`src/rtl/etm_pkg.sv`:
```
// Shared types and helpers for the etm_mac_acc multiply-accumulate back end.
package etm_pkg;

  localparam int PROD_W = 32;

  typedef enum logic [1:0] {
    IDLE = 2'd0,
    ACC  = 2'd1,
    HOLD = 2'd2
  } etm_mac_state_t;

  // A programmed length of zero still means one product per vector.
  function automatic int unsigned len_norm(input int unsigned len);
    return (len == 0) ? 1 : len;
  endfunction

endpackage

```
`src/rtl/etm_sat_add.sv`:
```
// Unsigned accumulator adder with a zero-extended product addend.
// ETM_MAC_SAT_EN selects a clamp-to-all-ones on carry out; otherwise the sum wraps.
import etm_pkg::*;

module etm_sat_add #(
  parameter int ACC_W = 40
) (
  input  logic [ACC_W-1:0]  acc_i,
  input  logic [PROD_W-1:0] prod_i,
  output logic [ACC_W-1:0]  sum_o,
  output logic              sat_o
);

`ifdef ETM_MAC_SAT_EN
  logic [ACC_W:0] sum_w;

  assign sum_w = {1'b0, acc_i} + (ACC_W+1)'(prod_i);
  assign sat_o = sum_w[ACC_W];
  assign sum_o = sum_w[ACC_W] ? {ACC_W{1'b1}} : sum_w[ACC_W-1:0];
`else
  assign sum_o = acc_i + ACC_W'(prod_i);
  assign sat_o = 1'b0;
`endif

endmodule

```
`src/rtl/etm_mac_acc.sv`:
```
// Streaming dot-product accumulator behind the approximate multiplier; saturation via ETM_MAC_SAT_EN.
// States: IDLE wait for first beat | ACC summing remaining beats | HOLD result presented.
import etm_pkg::*;

module etm_mac_acc #(
  parameter int ACC_W = 40,
  parameter int LEN_W = 8
) (
  input  logic              clk,
  input  logic              rst,
  input  logic [LEN_W-1:0]  cfg_len,
  input  logic              in_valid,
  output logic              in_ready,
  input  logic [PROD_W-1:0] in_prod,
  input  logic              in_exact,
  output logic              out_valid,
  input  logic              out_ready,
  output logic [ACC_W-1:0]  out_acc,
  output logic [LEN_W:0]    out_exact_cnt,
  output logic              out_sat
);

  etm_mac_state_t   state_q, state_d;
  logic [LEN_W-1:0] len_q, len_d;
  logic [LEN_W-1:0] cnt_q, cnt_d;
  logic [LEN_W:0]   exact_q, exact_d;
  logic [ACC_W-1:0] acc_q, acc_d;
  logic             sat_q, sat_d;

  logic [ACC_W-1:0] add_base;
  logic [ACC_W-1:0] add_sum;
  logic             add_sat;

  // The first beat of a vector starts from zero rather than the cleared accumulator.
  assign add_base = (state_q == ACC) ? acc_q : '0;

  etm_sat_add #(.ACC_W(ACC_W)) u_add (
    .acc_i  (add_base),
    .prod_i (in_prod),
    .sum_o  (add_sum),
    .sat_o  (add_sat)
  );

  always_ff @(posedge clk or posedge rst) begin
    if (rst) begin
      state_q <= IDLE;
      len_q   <= '0;
      cnt_q   <= '0;
      exact_q <= '0;
      acc_q   <= '0;
      sat_q   <= 1'b0;
    end else begin
      state_q <= state_d;
      len_q   <= len_d;
      cnt_q   <= cnt_d;
      exact_q <= exact_d;
      acc_q   <= acc_d;
      sat_q   <= sat_d;
    end
  end

  always_comb begin
    state_d = state_q;
    len_d   = len_q;
    cnt_d   = cnt_q;
    exact_d = exact_q;
    acc_d   = acc_q;
    sat_d   = sat_q;
    case (state_q)
      IDLE: begin
        if (in_valid) begin
          len_d   = LEN_W'(len_norm(32'(cfg_len)));
          acc_d   = add_sum;
          cnt_d   = LEN_W'(1);
          exact_d = (LEN_W+1)'(in_exact);
          sat_d   = 1'b0;
          state_d = (len_d == LEN_W'(1)) ? HOLD : ACC;
        end
      end
      ACC: begin
        if (in_valid) begin
          acc_d   = add_sum;
          cnt_d   = cnt_q + LEN_W'(1);
          exact_d = exact_q + (LEN_W+1)'(in_exact);
          sat_d   = sat_q | add_sat;
          if (cnt_d == len_q) state_d = HOLD;
        end
      end
      HOLD: begin
        if (out_ready) begin
          state_d = IDLE;
          acc_d   = '0;
          cnt_d   = '0;
          exact_d = '0;
          sat_d   = 1'b0;
        end
      end
      default: state_d = IDLE;
    endcase
  end

  assign in_ready      = (state_q != HOLD);
  assign out_valid     = (state_q == HOLD);
  assign out_acc       = out_valid ? acc_q : '0;
  assign out_exact_cnt = out_valid ? exact_q : '0;
  assign out_sat       = out_valid & sat_q;

endmodule

```
`config.mk`:
```
export PLATFORM = ihp-sg13g2
export DESIGN_NAME = etm_mac_acc
export DESIGN_NICKNAME = d
export VERILOG_FILES = /design/src/rtl/etm_pkg.sv /design/src/rtl/etm_sat_add.sv /design/src/rtl/etm_mac_acc.sv
export SDC_FILE = /design/constraint.sdc
export NUM_CORES = 1
export LEC_CHECK = 0
export BUFFER_PORTS_ARGS = -buffer_cell sg13g2_buf_2
export CORE_MARGIN = 20
export CORE_UTILIZATION = 30
export CTS_BUF_LIST = sg13g2_buf_8
export CTS_CLUSTER_DIAMETER = 120
export DETAILED_ROUTE_END_ITERATION = 8
export PLACE_DENSITY = 0.54
export SLEW_MARGIN = 0
export SYNTH_ARGS = -nofsm -noshare
export SYNTH_HDL_FRONTEND = slang
export SYNTH_HIERARCHICAL = 1
export SYNTH_SLANG_ARGS = --single-unit
export TNS_END_PERCENT = 1
```
`constraint.sdc`:
```
create_clock -name clk -period 7.2 [get_ports clk]
set_input_delay 1.08 -clock clk [delete_from_list [all_inputs] [get_ports clk]]
set_output_delay 1.08 -clock clk [all_outputs]
set_load 0.02 [all_outputs]
```
==> reports/results.tsv, run 1 <==
metric	value	unit
reg2reg path depth	18	
Antenna Violating Nets Remaining	0	
vias	5149	
relative slew slack	82.0	%
post-CTS sizing	0	
pwr/cell area	176	nW/um^2
Worst-path clk slew	0.03	ns
GRT Residual Overflow	0	
Main synth FF type	dfrbpq_1	
first-pass GRT wire length	33200	um
Synth top area share	33.9	%
largest cells by area after synthesis	dfrbpq_1 34%, and2_1 9.6%, o21ai_1 9.0%	
final setup fails	0	
TritonCTS clock tree	built	
Yosys cell types	33	
Clock Latency Late Sink	0.23	ns
vias per cell	5.80	
Final Hold Fails	0	
count leader, synth	nand2_1	
Std-Cell Rows	47	
Seq/Total Area, Yosys	33.9	%
Routed WL per cell	23.8	um
Sw Pwr	0.688	mW
RR Endpoint	acc_q[37]$_DFFE_PP0P_	
initial core utilization	30.7	%
DRC Markers	0	
CORE AREA	32100	sq um
sequential share of power	40.2	%
mean post-synth cell area	13.2	sq um
most instantiated cells after synthesis	122 x nand2_1, 104 x and2_1, 98 x o21ai_1	
mux cell area share after synthesis	1.66	%
clock power share	14.8	%
share of cells above drive strength 1	13.4	%
Num CTS Buffers	17	
routability cong.	0.504	
Pre-Repair DR Iteration Count	4	
Comb power frac	45.0	%
CTS max path bufs	2	
CP Class	flop to flop	
DP Worst Slack	3.77	ns
worst slew pin tran	0.451	ns
syn_nets	789	
setup tns final	0	ns
die area	48900	sq um
CP max stage delay	0.31	ns
reg2reg setup slack	3.88	ns
Critical Path RT	7.30	ns
root buf cell	buf_8	
Synth area leader	dfrbpq_1	
violated checks	fanout limit	
XOR/XNOR Fraction of Synth Area	11.7	%
R2R Path Start	state_q[0]$_DFFE_PP0P_	
RSZ-0062 raised after global routing	no	
post-synthesis simple-gate area fraction	31.2	%
Antenna diodes	0	
Iter 0 DRT Violations	181	
htree depth	4	
post-synthesis compound-gate area fraction	17.4	%
max-fanout violation count	1	
tap cells	0	
synthesized flop and latch total	68	
Tcrit/Tclk final	46.1	%
Hold-fix buffers, CTS	0	
Synth Warn #	4	
Total GRT Usage	5.82	%
Final min period	3.32	ns
critical-path maximum fanout	8	
Switching Share	34.7	%
maximum vdd ir drop	2.02	mV
highest clock rate	301	MHz
Leakage	1340	nW
worst hold start	sat_q$_DFFE_PP0P_	
postcts setup bufs	0	
dpl cell area	10800	sq um
CP startpoint kind	flop	
Gate Count Post-Synth	744	
most frequent CP cell	buf_1	
Hold/Removal Path Class	flop to flop	
Hold EP	sat_q$_DFFE_PP0P_	
Layout Area Growth over Synthesis	14.7	%
Post-Syn Area	9840	sq um
hold path depth	2	
data arrival time of the critical path	3.42	ns
max-cap viol count	0	
worst clock skew	0.00433	ns
initial antenna violation count	0	
CP Cell Sequence	inv_2 > nor2_1 > buf_1 > buf_1 > buf_1 > buf_1 > and2_1 > xor2_1 > nand2_1 > nor3_1 > o21ai_1 > a22oi_1 > a221oi_1 > nor3_2 > nand4_1 > xnor2_1 > nand2_1 > o21ai_1	
Final Instance Area	11300	sq um
setup ws final	3.88	ns
Die Ht	221	um
slowest stage cell, crit path	a22oi_1	
routed wire length	21100	um
Sink Count	68	
P_int	1.29	mW
Final #Nets	923	
Die Span X	221	um
Critical Path End Type	flop	
vias in the first global route	5285	
largest family of logic cells by synthesized area	simple AND/OR/NAND/NOR gates	
status	finished, violations left	
hpwl dp	17000	um
IO Count	97	
largest net degree at the start of global routing	17	
port bufs	96	
Slew Limit Fails	0	
cell type report:
| type | instances | area, sq um |
|---|---|---|
| inverters | 24 | 134 |
| clock buffers | 17 | 401 |
| clock inverters | 12 | 65.3 |
| tie cells | 1 | 7.26 |
| fillers | 2165 | 20800 |
| repair buffers | 148 | 1250 |
| flip-flops and latches | 68 | 3330 |
| multi-input cells | 618 | 6090 |
critical path, delay by kind of cell (launching register included):
kind,cells,cell delay [ns]
and+or+nand+nor,7,1.14
buffers and inverters,5,0.93
xor gates and xnor gates,2,0.27
AOI/OAI and AO/OA,4,0.65
DFF,1,0.20
how the worst max path moves through the flow:
stage	startpoint	end	cells past startpoint
2_1_floorplan	in_prod[1]	acc_q[29]$_DFFE_PP0P_	13
3_3_place_gp	in_prod[1]	acc_q[29]$_DFFE_PP0P_	13
3_5_place_dp	in_prod[1]	acc_q[29]$_DFFE_PP0P_	13
4_1_cts	state_q[0]$_DFFE_PP0P_	acc_q[37]$_DFFE_PP0P_	18
5_1_grt	state_q[0]$_DFFE_PP0P_	acc_q[37]$_DFFE_PP0P_	18
6_report	state_q[0]$_DFFE_PP0P_	acc_q[37]$_DFFE_PP0P_	18
placed cells by master, fill, tap and decap left out, types with 3 or more instances in the layout:
master	count
a21o_1	13
a21oi_1	37
a221oi_1	14
a22oi_1	11
and2_1	104
and3_1	4
and4_1	5
buf_1	52
buf_2	96
buf_8	17
dfrbpq_1	68
inv_1	34
mux2_1	9
nand2_1	122
nand2b_1	8
nand3_1	21
nand4_1	4
nor2_1	35
nor2b_1	12
nor3_1	17
nor3_2	3
nor4_1	4
o21ai_1	98
or2_1	8
or3_1	5
xnor2_1	50
xor2_1	29
stage by stage:
| step | total power [mW] | instances | utilization [%] | hold WS (ns) |
|---|---|---|---|---|
| finish | 1.98 | 888 | 35.2 | 0.283 |
| global route | 2.14 | 888 | 35.2 | 0.310 |
| CTS | 1.99 | 888 | 35.2 | 0.290 |
| detailed placement | 1.70 | 859 | 33.7 | 0.280 |
| global placement | 1.69 | 859 | 33.7 | 0.274 |
| floorplan | 1.53 | 744 | - | 0.260 |
power by group through the flow:
stage	clock network, mW	logic [mW]	registers [mW]
5_1_grt	0.316	1.01	0.817
3_5_place_dp	0	0.890	0.805
2_1_floorplan	0	0.751	0.774
6_report	0.293	0.893	0.798
4_1_cts	0.299	0.894	0.802
3_3_place_gp	0	0.887	0.806
cell families after synthesis:
| family | after synthesis |
|---|---|
| simple gates | 357 |
| other cells | 1 |
| compound gates | 173 |
| buf+inv | 57 |
| mux | 9 |
| xor+xnor | 79 |
| flops | 68 |
flip-flops by register name (all words and copies together), names as in the netlist:
register,flops
state_q,2
acc_q,40
sat_q,1
cnt_q,8
len_q,8
exact_q,9
per-layer routing:
| metal | GRT usage, % | wire length [um] | vias to the layer above | share of wire, % |
|---|---|---|---|---|
| Metal5 | 0 | 5 | - | 0.024 |
| Metal4 | 0 | 138 | 2 | 0.65 |
| Metal3 | 9.73 | 9860 | 27 | 47 |
| Metal2 | 14.0 | 11100 | 2279 | 53 |
| Metal1 | - | - | 2841 | - |
No activity file was read; power rests on OpenSTA's default activity.
==> run 2, diff against run 1 <==
--- a/config.mk
+++ b/config.mk
@@ -11,7 +11,7 @@
 export CTS_BUF_LIST = sg13g2_buf_8
 export CTS_CLUSTER_DIAMETER = 120
 export DETAILED_ROUTE_END_ITERATION = 8
-export PLACE_DENSITY = 0.54
+export PLACE_DENSITY = 0.56
 export SLEW_MARGIN = 0
 export SYNTH_ARGS = -nofsm -noshare
 export SYNTH_HDL_FRONTEND = slang
==> constraint.sdc (replaced) <==
create_clock -name clk -period 2.68 [get_ports clk]
set_input_delay 0.402 -clock clk [delete_from_list [all_inputs] [get_ports clk]]
set_output_delay 0.402 -clock clk [all_outputs]
set_load 0.02 [all_outputs]
==> run 2 against run 1 <==
Compared with the run above: the flow still finishes with violations (fanout limit); non-clock buffer count rose by 22; largest power group unchanged; design area up 1.8%; setup slack got worse by 3.6 ns; routed wire length increased by 3.8%; global-route usage is 0.19 points higher; highest routed layer is now Metal4; combinational power increased to 2.8 times the previous value; fmax grew 36%.
==> reports/results.tsv, run 2 (synthesis gave the netlist of run 1 again) <==
metric	value	unit
CORE AREA	32100	sq um
Final min period	2.43	ns
die area	48900	sq um
Total GRT Usage	6.01	%
maximum vdd ir drop	4.97	mV
Num CTS Buffers	17	
vias	5255	
Final Hold Fails	0	
CP Cell Sequence	inv_2 > nor2_2 > buf_8 > buf_2 > and2_1 > buf_1 > a21oi_1 > o21ai_1 > a221oi_1 > nor2_1 > nor4_1 > a22oi_1 > buf_2 > buf_1 > a221oi_1 > nor2b_1 > o21ai_1 > xnor2_1 > nand2_1 > o21ai_1	
Routed WL per cell	24.1	um
vias in the first global route	5385	
Largest register FFs	40	
highest clock rate	411	MHz
final setup fails	0	
RR Endpoint	acc_q[27]$_DFFE_PP0P_	
worst slew pin tran	0.342	ns
setup tns final	0	ns
CP max stage delay	0.24	ns
data arrival time of the critical path	2.54	ns
Antenna Violating Nets Remaining	0	
CP delay by family, top	compound AO/OA/AOI/OAI gates	
Die Ht	221	um
Hold-fix buffers, CTS	0	
pwr/cell area	476	nW/um^2
commonest non-fill, non-tap cell in the layout	nand2_1	
IO Count	97	
Antenna diodes	0	
CTS max path bufs	2	
DP Worst Slack	-0.106	ns
share of cells above drive strength 1	14.6	%
Worst-path clk slew	0.03	ns
most frequent cells in the layout	122 x nand2_1, 103 x buf_2, 102 x and2_1	
initial core utilization	30.7	%
Largest regs	acc_q x40, exact_q x9	
max-cap viol count	0	
Pwr Total	5.47	mW
reg2reg path depth	20	
Hold/Removal Path Class	flop to flop	
Pre-Repair DR Iteration Count	4	
first-pass GRT wire length	34100	um
critical-path maximum fanout	8	
root buf cell	buf_8	
Leakage	1320	nW
worst hold start	exact_q[8]$_DFFE_PP0P_	
vias per cell	5.77	
Die Span X	221	um
routed wire length	22000	um
Slew Limit Fails	0	
GRT Residual Overflow	0	
reg2reg setup slack	0.25	ns
Tcrit/Tclk final	90.8	%
Hold EP	exact_q[8]$_DFFE_PP0P_	
Top reg by flops	acc_q	
Finished Core Util	35.8	%
buffers and inverters on the worst path	6	
CP startpoint kind	flop	
Layout Area Growth over Synthesis	16.8	%
R2R Path Start	state_q[0]$_DFFE_PP0P_	
Final #Nets	945	
TritonCTS clock tree	built	
CP Class	flop to flop	
htree depth	4	
hold path depth	1	
DRC Markers	0	
Critical Path End Type	flop	
max-fanout violation count	1	
setup ws final	0.247	ns
Iter 0 DRT Violations	245	
Std-Cell Rows	47	
port bufs	96	
largest net degree at the start of global routing	17	
relative slew slack	86.4	%
Clock Latency Late Sink	0.23	ns
hpwl dp	17800	um
Critical Path RT	2.78	ns
status	finished, violations left	
most frequent CP cell	o21ai_1	
routability cong.	0.498	
initial antenna violation count	0	
hold_ws	0.291	ns
Sink Count	68	
violated checks	fanout limit	
tap cells	0	
slowest stage cell, crit path	a221oi_1	
worst clock skew	0.00374	ns
==> run 2: per-layer routing <==
layer	share of wire (%)	routed length [um]	vias up	global-route usage, %
Metal1	-	-	2887	-
Metal2	55	12100	2314	14.6
Metal3	44	9710	54	9.90
Metal4	0.82	181	0	0
Metal5	0	0	-	0
==> run 2: final cells by class <==
type                    count  area (sq um)
fillers                  2200         20600
multi-input cells         618          6110
flip-flops and latches     68          3330
repair buffers            170          1440
clock buffers              17           401
inverters                  24           134
clock inverters            12          65.3
tie cells                   1          7.26
==> run 2: power by group <==
group	total, mW	switching (mW)	internal (mW)
Clock	0.775	0.300	0.474
Sequential	2.15	0.219	1.93
Combinational	2.54	1.38	1.16
==> run 2: repair_timing <==
action,4_1_cts,5_1_grt
endpoints found under the setup margin,7,22
gates resized for setup,0,8
setup buffers,1,15
pin swaps,1,13
==> run 2: worst max path at each step <==
stage	startpoint	to	slack, ns	cells after the start
after floorplan	state_q[0]$_DFFE_PP0P_	acc_q[37]$_DFFE_PP0P_	0.30	18
after detailed placement	state_q[0]$_DFFE_PP0P_	acc_q[37]$_DFFE_PP0P_	-0.11	17
after global placement	state_q[0]$_DFFE_PP0P_	acc_q[37]$_DFFE_PP0P_	-0.07	17
final	state_q[0]$_DFFE_PP0P_	acc_q[27]$_DFFE_PP0P_	0.25	20
after global routing	state_q[0]$_DFFE_PP0P_	acc_q[14]$_DFFE_PP0P_	-0.007	18
after CTS	state_q[0]$_DFFE_PP0P_	acc_q[37]$_DFFE_PP0P_	0.001	17
==> run 2: metrics by stage <==
| step | cells | cell area, sq um |
|---|---|---|
| finish | 910 | 11500 |
| detailed placement | 865 | 10900 |
| floorplan | 744 | 9840 |
| global placement | 865 | 10900 |
| global route | 910 | 11500 |
| CTS | 895 | 11400 |
